**src/rtl/branch_counter_table_pkg.sv**
```systemverilog
// Shared predictor definitions: counter width, table geometry and 2-bit counter states.
package branch_counter_table_pkg;

   localparam int unsigned CTR_W   = 2;
   localparam int unsigned NUM_CTR = 16;
   localparam int unsigned IDX_W   = 4;

   // Saturating 2-bit counter states
   localparam logic [CTR_W-1:0] SNT = CTR_W'(0);  // strongly not-taken
   localparam logic [CTR_W-1:0] WNT = CTR_W'(1);  // weakly not-taken
   localparam logic [CTR_W-1:0] WT  = CTR_W'(2);  // weakly taken
   localparam logic [CTR_W-1:0] ST  = CTR_W'(3);  // strongly taken

endpackage

```
**src/rtl/branch_counter_table_if.sv**
```systemverilog
// Update and lookup bus between the predictor front end and the counter table.
interface branch_counter_table_if;
   import branch_counter_table_pkg::*;

   logic             upd_valid;
   logic [IDX_W-1:0] upd_index;
   logic             upd_taken;
   logic             pred_valid;
   logic [IDX_W-1:0] pred_index;
   logic             pred_out_valid;
   logic             pred_taken;
   logic [CTR_W-1:0] pred_counter;

   modport master (
      output upd_valid, upd_index, upd_taken, pred_valid, pred_index,
      input  pred_out_valid, pred_taken, pred_counter
   );

   modport slave (
      input  upd_valid, upd_index, upd_taken, pred_valid, pred_index,
      output pred_out_valid, pred_taken, pred_counter
   );

endinterface

```
**src/rtl/branch_counter_table_sat_counter_2bit.sv**
```systemverilog
// Saturating 2-bit counter next-state: taken counts up to ST, not-taken down to SNT.
module sat_counter_2bit
   import branch_counter_table_pkg::*;
(
   input  logic [CTR_W-1:0] cur_i,
   input  logic             taken_i,
   output logic [CTR_W-1:0] next_c
);

   // Step toward the resolved direction, holding at either end
   always_comb begin
      next_c = cur_i;
      if (taken_i) begin
         if (cur_i != ST) next_c = cur_i + CTR_W'(1);
      end else begin
         if (cur_i != SNT) next_c = cur_i - CTR_W'(1);
      end
   end

endmodule

```
**src/rtl/branch_counter_table.sv**
```systemverilog
// 16-entry table of 2-bit branch counters with staged updates and forwarded lookups.
module branch_counter_table
   import branch_counter_table_pkg::*;
#(
   parameter logic [CTR_W-1:0] INIT_STATE = WNT
) (
   input  logic                    clk,
   input  logic                    rst,
   input  logic                    clear,
   branch_counter_table_if.slave   bus,
   output logic [CTR_W-1:0]        counter0,
   output logic [CTR_W-1:0]        counter1,
   output logic [CTR_W-1:0]        counter2,
   output logic [CTR_W-1:0]        counter3,
   output logic [CTR_W-1:0]        counter4,
   output logic [CTR_W-1:0]        counter5,
   output logic [CTR_W-1:0]        counter6,
   output logic [CTR_W-1:0]        counter7,
   output logic [CTR_W-1:0]        counter8,
   output logic [CTR_W-1:0]        counter9,
   output logic [CTR_W-1:0]        counter10,
   output logic [CTR_W-1:0]        counter11,
   output logic [CTR_W-1:0]        counter12,
   output logic [CTR_W-1:0]        counter13,
   output logic [CTR_W-1:0]        counter14,
   output logic [CTR_W-1:0]        counter15
);

   logic [CTR_W-1:0] cnt_q [NUM_CTR];
   logic [CTR_W-1:0] cnt_d [NUM_CTR];

   logic             stage_valid_q, stage_valid_d;
   logic [IDX_W-1:0] stage_index_q, stage_index_d;
   logic             stage_taken_q, stage_taken_d;

   logic             pred_out_valid_q, pred_out_valid_d;
   logic             pred_taken_q, pred_taken_d;
   logic [CTR_W-1:0] pred_counter_q, pred_counter_d;

   logic [CTR_W-1:0] wr_cur_c, wr_next_c;
   logic [CTR_W-1:0] fwd_cur_c, fwd_next_c;
   logic             fwd_hit_c;

   assign wr_cur_c  = cnt_q[stage_index_q];
   assign fwd_cur_c = cnt_q[bus.pred_index];
   assign fwd_hit_c = stage_valid_q && (stage_index_q == bus.pred_index);

   sat_counter_2bit u_sat_wr (
      .cur_i   (wr_cur_c),
      .taken_i (stage_taken_q),
      .next_c  (wr_next_c)
   );

   // Same next-state applied ahead of time so a lookup sees the in-flight update
   sat_counter_2bit u_sat_fwd (
      .cur_i   (fwd_cur_c),
      .taken_i (stage_taken_q),
      .next_c  (fwd_next_c)
   );

   // Stage the incoming update; clear suppresses a same-cycle strobe
   always_comb begin
      stage_valid_d = bus.upd_valid & ~clear;
      stage_index_d = bus.upd_index;
      stage_taken_d = bus.upd_taken;
   end

   // Array write: clear wins over the staged update
   always_comb begin
      cnt_d = cnt_q;
      if (clear) begin
         cnt_d = '{default: INIT_STATE};
      end else if (stage_valid_q) begin
         cnt_d[stage_index_q] = wr_next_c;
      end
   end

   // Lookup result: forwarded effective counter on request, otherwise hold
   always_comb begin
      pred_out_valid_d = bus.pred_valid;
      pred_counter_d   = pred_counter_q;
      pred_taken_d     = pred_taken_q;
      if (bus.pred_valid) begin
         pred_counter_d = fwd_hit_c ? fwd_next_c : fwd_cur_c;
         pred_taken_d   = pred_counter_d[CTR_W-1];
      end
   end

   // State registers
   always_ff @(posedge clk or posedge rst) begin
      if (rst) begin
         cnt_q            <= '{default: INIT_STATE};
         stage_valid_q    <= 1'b0;
         stage_index_q    <= '0;
         stage_taken_q    <= 1'b0;
         pred_out_valid_q <= 1'b0;
         pred_taken_q     <= 1'b0;
         pred_counter_q   <= INIT_STATE;
      end else begin
         cnt_q            <= cnt_d;
         stage_valid_q    <= stage_valid_d;
         stage_index_q    <= stage_index_d;
         stage_taken_q    <= stage_taken_d;
         pred_out_valid_q <= pred_out_valid_d;
         pred_taken_q     <= pred_taken_d;
         pred_counter_q   <= pred_counter_d;
      end
   end

   assign bus.pred_out_valid = pred_out_valid_q;
   assign bus.pred_taken     = pred_taken_q;
   assign bus.pred_counter   = pred_counter_q;

   assign counter0  = cnt_q[0];
   assign counter1  = cnt_q[1];
   assign counter2  = cnt_q[2];
   assign counter3  = cnt_q[3];
   assign counter4  = cnt_q[4];
   assign counter5  = cnt_q[5];
   assign counter6  = cnt_q[6];
   assign counter7  = cnt_q[7];
   assign counter8  = cnt_q[8];
   assign counter9  = cnt_q[9];
   assign counter10 = cnt_q[10];
   assign counter11 = cnt_q[11];
   assign counter12 = cnt_q[12];
   assign counter13 = cnt_q[13];
   assign counter14 = cnt_q[14];
   assign counter15 = cnt_q[15];

endmodule

```
**src/flat_wrapper.sv**
```systemverilog
// flat-port wrapper written by rule: the top's interface ports become plain ports
module branch_counter_table_flat import branch_counter_table_pkg::*;
#(
   parameter logic [CTR_W-1:0] INIT_STATE = WNT
)
  (clk, rst, clear, counter0, counter1, counter2, counter3, counter4, counter5, counter6, counter7, counter8, counter9, counter10, counter11, counter12, counter13, counter14, counter15, bus_upd_valid, bus_upd_index, bus_upd_taken, bus_pred_valid, bus_pred_index, bus_pred_out_valid, bus_pred_taken, bus_pred_counter);
  branch_counter_table_if bus_i ();
  input  logic clk;
  input  logic rst;
  input  logic clear;
  output logic [CTR_W-1:0] counter0;
  output logic [CTR_W-1:0] counter1;
  output logic [CTR_W-1:0] counter2;
  output logic [CTR_W-1:0] counter3;
  output logic [CTR_W-1:0] counter4;
  output logic [CTR_W-1:0] counter5;
  output logic [CTR_W-1:0] counter6;
  output logic [CTR_W-1:0] counter7;
  output logic [CTR_W-1:0] counter8;
  output logic [CTR_W-1:0] counter9;
  output logic [CTR_W-1:0] counter10;
  output logic [CTR_W-1:0] counter11;
  output logic [CTR_W-1:0] counter12;
  output logic [CTR_W-1:0] counter13;
  output logic [CTR_W-1:0] counter14;
  output logic [CTR_W-1:0] counter15;
  input wire logic [$bits(bus_i.upd_valid)-1:0] bus_upd_valid;
  input wire logic [$bits(bus_i.upd_index)-1:0] bus_upd_index;
  input wire logic [$bits(bus_i.upd_taken)-1:0] bus_upd_taken;
  input wire logic [$bits(bus_i.pred_valid)-1:0] bus_pred_valid;
  input wire logic [$bits(bus_i.pred_index)-1:0] bus_pred_index;
  output wire logic [$bits(bus_i.pred_out_valid)-1:0] bus_pred_out_valid;
  output wire logic [$bits(bus_i.pred_taken)-1:0] bus_pred_taken;
  output wire logic [$bits(bus_i.pred_counter)-1:0] bus_pred_counter;
  assign bus_i.upd_valid = bus_upd_valid;
  assign bus_i.upd_index = bus_upd_index;
  assign bus_i.upd_taken = bus_upd_taken;
  assign bus_i.pred_valid = bus_pred_valid;
  assign bus_i.pred_index = bus_pred_index;
  assign bus_pred_out_valid = bus_i.pred_out_valid;
  assign bus_pred_taken = bus_i.pred_taken;
  assign bus_pred_counter = bus_i.pred_counter;
  branch_counter_table #(.INIT_STATE(INIT_STATE)) u_core (.clk(clk), .rst(rst), .clear(clear), .bus(bus_i), .counter0(counter0), .counter1(counter1), .counter2(counter2), .counter3(counter3), .counter4(counter4), .counter5(counter5), .counter6(counter6), .counter7(counter7), .counter8(counter8), .counter9(counter9), .counter10(counter10), .counter11(counter11), .counter12(counter12), .counter13(counter13), .counter14(counter14), .counter15(counter15));
endmodule
```
**config.mk**
```make
export PLATFORM = ihp-sg13g2
export DESIGN_NAME = branch_counter_table_flat
export DESIGN_NICKNAME = d
export VERILOG_FILES = /design/src/rtl/branch_counter_table_pkg.sv /design/src/rtl/branch_counter_table_if.sv /design/src/rtl/branch_counter_table_sat_counter_2bit.sv /design/src/rtl/branch_counter_table.sv /design/src/flat_wrapper.sv
export SDC_FILE = /design/constraint.sdc
export NUM_CORES = 1
export LEC_CHECK = 0
export BUFFER_PORTS_ARGS = -buffer_cell sg13g2_buf_4
export CAP_MARGIN = 30
export CORE_MARGIN = 24
export CORE_UTILIZATION = 43
export DETAILED_ROUTE_END_ITERATION = 7
export SYNTH_ARGS = -nofsm -noshare
export SYNTH_HDL_FRONTEND = slang
export SYNTH_SLANG_ARGS = --single-unit
```
**constraint.sdc**
```tcl
create_clock -name clk -period 1.86 [get_ports clk]
set_input_delay 0.186 -clock clk [delete_from_list [all_inputs] [get_ports clk]]
set_output_delay 0.186 -clock clk [all_outputs]
set_load 0.01 [all_outputs]
```
==> out/qor.csv, run 1 <==
stage;metric;value;unit
outcome;status;finished, final reports clean;
power;switching_share;18.1;%
cells_and_area;drive_above_1_share;16.4;%
yosys;avgSynthCellArea;16.0;um^2
timing;fin_worst_skew;0.00994;ns
timing;drv_fanout;0;
grt;grt_max_degree;9;
critical_path;crit_path_max_fanout;8;
grt;grt_util_metal4;0.246;%
die;taps;0;
detailed_routing;first_iter_violations;176;
timing;min_period_over_period;90.5;%
detailed_routing;wl_per_cell;31.0;um
cells_and_area;fin_nets;399;
critical_path;cp_slowest_cell;dfrbpq_1;
grt;grt.busiest_layer;Metal2;
grt;grt_pass1_wl;18500;um
timing;whs;0.0321;ns
timing;relSlewSlack;85.0;%
power;peakVddDrop;4.64;mV
die;dieArea;24100;um^2
power;leakage;344;nW
critical_path;crit_path_start_kind;flop;
grt;use_metal2;16.3;%
critical_path;worstPathCellList;buf_1 > mux4_1 > mux2_1 > a22oi_1 > buf_1 > buf_1 > o21ai_1 > nand2b_1;
timing;rsz0062_at_grt;no;
placement;io_buffers;49;
timing;maxSlewViolCount;0;
cells_and_area;area_growth;18.4;%
detailed_routing;num_vias;2552;
yosys;synthSimpleGateAreaFrac;26.4;%
power;cellPowerDensity;310;nW/um^2
grt;grt_pass1_vias;2660;
yosys;synth-xor-area-share;1.17;%
yosys;seq_area_frac_synth;40.6;%
flow_run;drv_cap;0;
min_path;hp-class;in2reg;
yosys;syn_inst;309;
cts;cts_setup_buffers;0;
placement;dp_hpwl;9820;um
timing;max_freq;594;MHz
yosys;synth_compound_area_share;9.16;%
timing;tightest_slew;0.377;ns
die;initial_core_util;45.3;%
detailed_routing;dr_wl_metal4;505;um
cts;path_clk_slew;0.05;ns
die;die_h;155;um
detailed_routing;vias_per_cell;6.54;
power;power.switching;0.000330;W
power;power;0.00182;W
cells_and_area;most-common-layout-cells;buf_4, dfrbpq_1, o21ai_1;
power;clockPowerShare;22.8;%
cts;cts_buffers;9;
grt;grt_use_metal3;11.8;%
cells_and_area;layout_commonest_cell;buf_4;
critical_path;critPathBufInv;3;
cts;cts_sinks;41;
critical_path;cp_common_cell;buf_1;
yosys;synth.area.mux_share;14.6;%
cts;ctsHoldBuffers;0;
timing;finalCriticalPeriod;1.68;ns
detailed_routing;wl_metal2;5800;um
die;core;10900;um^2
yosys;synth-seq-cells;41;
detailed_routing;routed-wl-metal3;5800;um
critical_path;slowest_delay;0.33;ns
cts;insertion_delay;0.24;ns
cts;clock_path_buffers;2;
cts;cts-resized-gates;0;
critical_path;cp.required;1.98;ns
yosys;syn_nets;323;
cts;clock-root-buffer;buf_4;
critical_path;worst_path_dominant_cell_family;buffers and inverters;
detailed_routing;wl;12100;um
cts;cts_tree;done;
die;num_io_pins;50;
cts;h-tree-depth;3;
yosys;synth_cell_types;28;
power;internal_power;0.00149;W
timing;hold_viol;0;
placement;gp_routability_congestion;0.530;
detailed_routing;drc;0;
yosys;syn-cell-area;4950;um^2
grt;grt_use_total;6.97;%
power;power_frac_comb;10.2;%
critical_path;arrival;1.80;ns
die;die_w;155;um
critical_path;endpoint_kind;flop;
detailed_routing;first_pass_iters;4;
timing;tns;0;ns
yosys;yosys_warnings;1;
timing;setup_viol_count_final;0;
cells_and_area;diodes;0;
grt;overflow;0;
power;p_seq_share;67.0;%
yosys;synth_comb_area_leader;simple AND/OR/NAND/NOR gates;
die;row_count;27;
grt;antenna_found_initial;0;
critical_path;crit_type;reg2reg;
detailed_routing;ant_nets;0;
## power groups by stage
stage                     Combinational (W)  Sequential, W  Clock, W
after floorplan                    0.000130        0.00123         0
after global placement             0.000182        0.00124         0
after detailed placement           0.000183        0.00124         0
after CTS                          0.000184        0.00122  0.000418
after global routing               0.000198        0.00122  0.000455
final                              0.000185        0.00122  0.000414
## cell type report
cell class	count	area, um^2
sequential	41	2010
fill	634	5060
clock inverter	7	38.1
clock buffer	9	131
timing repair buffer	88	1010
inverter	25	136
multi-input combinational	220	2540
## through the flow
| stage | setup WS (ns) | std cells | instance area, um^2 | util (%) |
|---|---|---|---|---|
| 5_1_grt | 0.0811 | 390 | 5860 | 53.7 |
| 6_report | 0.176 | 390 | 5860 | 53.7 |
| 4_1_cts | 0.110 | 389 | 5860 | 53.6 |
| 3_5_place_dp | 0.128 | 373 | 5690 | 52.1 |
| 3_3_place_gp | 0.182 | 373 | 5690 | 52.1 |
| 2_1_floorplan | 0.552 | 309 | 4950 | - |
## path summary, 6_finish.rpt
kind,slack [ns],endpoint,cells after the start,start
worst max-delay path,0.18,u_core.counter6[1],8,u_core.stage_index_q[1]
worst min-delay path,0.03,u_core.stage_index_q[3],1,bus_upd_index[3]
worst max register to register,0.18,u_core.counter6[1],8,u_core.stage_index_q[1]
worst min register to register,0.32,u_core.counter6[0],2,u_core.counter6[0]
max in group asynchronous,1.19,u_core.bus.pred_out_valid,4,rst
min in group asynchronous,0.31,u_core.counter10[1],2,rst
## metal layers
metal   vias to the layer above  share of wire [%]
Metal1                     1282                  -
Metal4                        0                4.2
Metal2                     1200                 48
Metal3                       70                 48
Metal5                        -                  0
## synth_stat cells
cell type | number | area (um^2)
dfrbpq_1 | 41 | 2010
o21ai_1 | 37 | 336
nand2_1 | 28 | 203
nand3_1 | 27 | 245
nand2b_1 | 26 | 236
inv_1 | 25 | 136
nor2_1 | 19 | 138
mux4_1 | 18 | 686
nand4_1 | 17 | 185
buf_1 | 13 | 94.3
and2_1 | 12 | 109
nor2b_1 | 8 | 72.6
a21oi_1 | 5 | 45.4
or2_1 | 5 | 45.4
a22oi_1 | 4 | 43.4
buf_2 | 4 | 36.3
buf_4 | 3 | 43.5
a221oi_1 | 2 | 29.0
buf_8 | 2 | 47.2
mux2_1 | 2 | 36.3
or3_1 | 2 | 25.4
xnor2_1 | 2 | 29.0
xor2_1 | 2 | 29.0
and3_1 | 1 | 12.7
buf_16 | 1 | 45.4
nand3b_1 | 1 | 12.7
nor3_1 | 1 | 9.07
nor4_1 | 1 | 10.9
## logic make-up after synthesis
kind of cell           after synthesis
AND/OR/NAND/NOR                    148
XOR/XNOR                             4
AO/OA/AOI/OAI                       48
buffers and inverters               48
flip-flops                          41
multiplexers                        20
## flip-flops by register name (all words and copies together) (netlist names)
| name | count |
|---|---|
| u_core.counter14 | 2 |
| u_core.counter3 | 2 |
| u_core.stage_index_q | 4 |
| u_core.counter10 | 2 |
| u_core.counter2 | 2 |
| u_core.counter8 | 2 |
| u_core.stage_valid_q | 1 |
| u_core.counter0 | 2 |
| u_core.counter1 | 2 |
| u_core.bus.pred_counter | 1 |
| u_core.bus.pred_out_valid | 1 |
| u_core.counter9 | 2 |
| u_core.counter15 | 2 |
| u_core.counter4 | 2 |
| u_core.counter7 | 2 |
| u_core.counter6 | 2 |
| u_core.counter11 | 2 |
| u_core.bus.pred_taken | 1 |
| u_core.counter12 | 2 |
| u_core.stage_taken_q | 1 |
| u_core.counter13 | 2 |
| u_core.counter5 | 2 |
Power figures use the tool's default switching activity.
==> inputs of run 2 (changes only) <==
- ABC_CLOCK_PERIOD_IN_PS: unset -> 1860
- MAX_ROUTING_LAYER: unset -> Metal4
==> run 2 against run 1 <==
Effect of this change:
- via count rose by 0.67%
- design area is the same
- worst hold slack worse by 0.0021 ns
- combinational power is essentially flat
- fmax increased by 0.52%
- non-clock buffer count did not move
- sequential share of layout area is the same
==> out/qor.csv, run 2 (same netlist as run 1, synthesis figures left out) <==
stage;metric;value;unit
die;initial_core_util;45.3;%
cells_and_area;fin_util;53.7;%
detailed_routing;wl;12100;um
cells_and_area;most-common-layout-cells;buf_4, dfrbpq_1, o21ai_1;
cells_and_area;top_register;u_core.stage_index_q;
detailed_routing;drc;0;
critical_path;worstPathCellList;buf_1 > mux4_1 > mux2_1 > a22oi_1 > buf_1 > buf_1 > o21ai_1 > nand2b_1;
timing;hold_viol;0;
detailed_routing;first_iter_violations;179;
critical_path;arrival;1.80;ns
cts;insertion_delay;0.24;ns
timing;tightest_slew;0.376;ns
grt;grt_pass1_wl;18600;um
timing;max_freq;597;MHz
timing;rsz0062_at_grt;no;
die;num_io_pins;50;
power;cellPowerDensity;310;nW/um^2
cells_and_area;layout_commonest_cell;buf_4;
grt;grt_max_degree;9;
critical_path;cp_common_cell;buf_1;
placement;io_buffers;49;
power;peakVddDrop;4.63;mV
placement;dp_hpwl;9820;um
cells_and_area;drive_above_1_share;16.4;%
cts;cts_tree;done;
cells_and_area;diodes;0;
die;row_count;27;
die;taps;0;
min_path;hp-class;in2reg;
flow_run;drv_cap;0;
timing;maxSlewViolCount;0;
detailed_routing;wl_per_cell;31.1;um
critical_path;crit_type;reg2reg;
die;die_w;155;um
critical_path;worst_path_dominant_cell_family;buffers and inverters;
cts;clock_path_buffers;2;
critical_path;crit_path_start_kind;flop;
critical_path;cp_slowest_cell;dfrbpq_1;
detailed_routing;ant_nets;0;
timing;tns;0;ns
cells_and_area;largest_reg_flops;4;
detailed_routing;dr_wl_metal4;580;um
cts;path_clk_slew;0.05;ns
critical_path;crit_path_max_fanout;8;
timing;relSlewSlack;85.0;%
die;dieArea;24100;um^2
detailed_routing;first_pass_iters;4;
detailed_routing;num_vias;2569;
cells_and_area;seqCellArea;2010;um^2
grt;antenna_found_initial;0;
die;core;10900;um^2
grt;grt_pass1_vias;2693;
timing;fin_worst_skew;0.00786;ns
cells_and_area;multi_input_area;2540;um^2
cts;cts-resized-gates;0;
cts;cts_sinks;41;
critical_path;slowest_delay;0.32;ns
critical_path;worst-r2r-setup-slack;0.18;ns
outcome;status;finished, final reports clean;
cts;h-tree-depth;3;
cts;ctsHoldBuffers;0;
min_path;hold_depth;1;
cells_and_area;area_growth;18.4;%
cts;clock-root-buffer;buf_4;
detailed_routing;vias_per_cell;6.59;
timing;setup_viol_count_final;0;
critical_path;critPathBufInv;3;
timing;drv_fanout;0;
die;die_h;155;um
timing;finalCriticalPeriod;1.68;ns
detailed_routing;wl_metal2;5750;um
cts;cts_setup_buffers;0;
grt;overflow;0;
critical_path;endpoint_kind;flop;
timing;min_period_over_period;90.1;%
critical_path;reg2reg_depth;8;
critical_path;cp.required;1.98;ns
cts;cts_buffers;9;
detailed_routing;routed-wl-metal3;5810;um
grt;grt_use_total;9.68;%
cells_and_area;fin_nets;399;
placement;gp_routability_congestion;0.658;
power;leakage;344;nW
critical_path;cp.depth;8;
cells_and_area;n_fill_cell;634;
==> run 2: final timing paths <==
| kind | from | to |
|---|---|---|
| min reg2reg | u_core.counter6[0] | u_core.counter6[0] |
| min | bus_upd_index[2] | u_core.stage_index_q[2] |
| max reg2reg | u_core.stage_index_q[1] | u_core.counter2[1] |
| min in group asynchronous | rst | u_core.counter10[1] |
| max | u_core.stage_index_q[1] | u_core.counter2[1] |
| max in group asynchronous | rst | u_core.bus.pred_out_valid |
==> run 2: metal layers <==
metal | part of all wire, % | track usage (%) | vias to the layer above
Metal1 | - | - | 1285
Metal2 | 47 | 16.2 | 1199
Metal3 | 48 | 11.8 | 85
Metal4 | 4.8 | 0.341 | 0
Metal5 | 0 | - | -
==> run 2: final cells by class <==
class	count	area share (%)
multi-input combinational	220	43.3
sequential	41	34.3
timing repair buffer	88	17.2
inverter	25	2.32
clock buffer	9	2.23
clock inverter	7	0.650
==> run 2: power breakdown <==
part           total (W)  switching (W)  internal [W]
Combinational   0.000186      0.0000881     0.0000973
Sequential       0.00122      0.0000168       0.00120
Clock           0.000413       0.000223      0.000189
==> run 2: stage by stage <==
step / worst slack, ns / instance area, um^2 / hold WS [ns] / instances / power [W]
detailed placement: 0.128 / 5690 / 0.278 / 373 / 0.00142
floorplan: 0.552 / 4950 / 0.218 / 309 / 0.00136
global route: 0.0811 / 5860 / 0.00462 / 390 / 0.00187
CTS: 0.110 / 5860 / 0.0223 / 389 / 0.00182
global placement: 0.182 / 5690 / 0.278 / 373 / 0.00142
finish: 0.185 / 5860 / 0.0299 / 390 / 0.00182
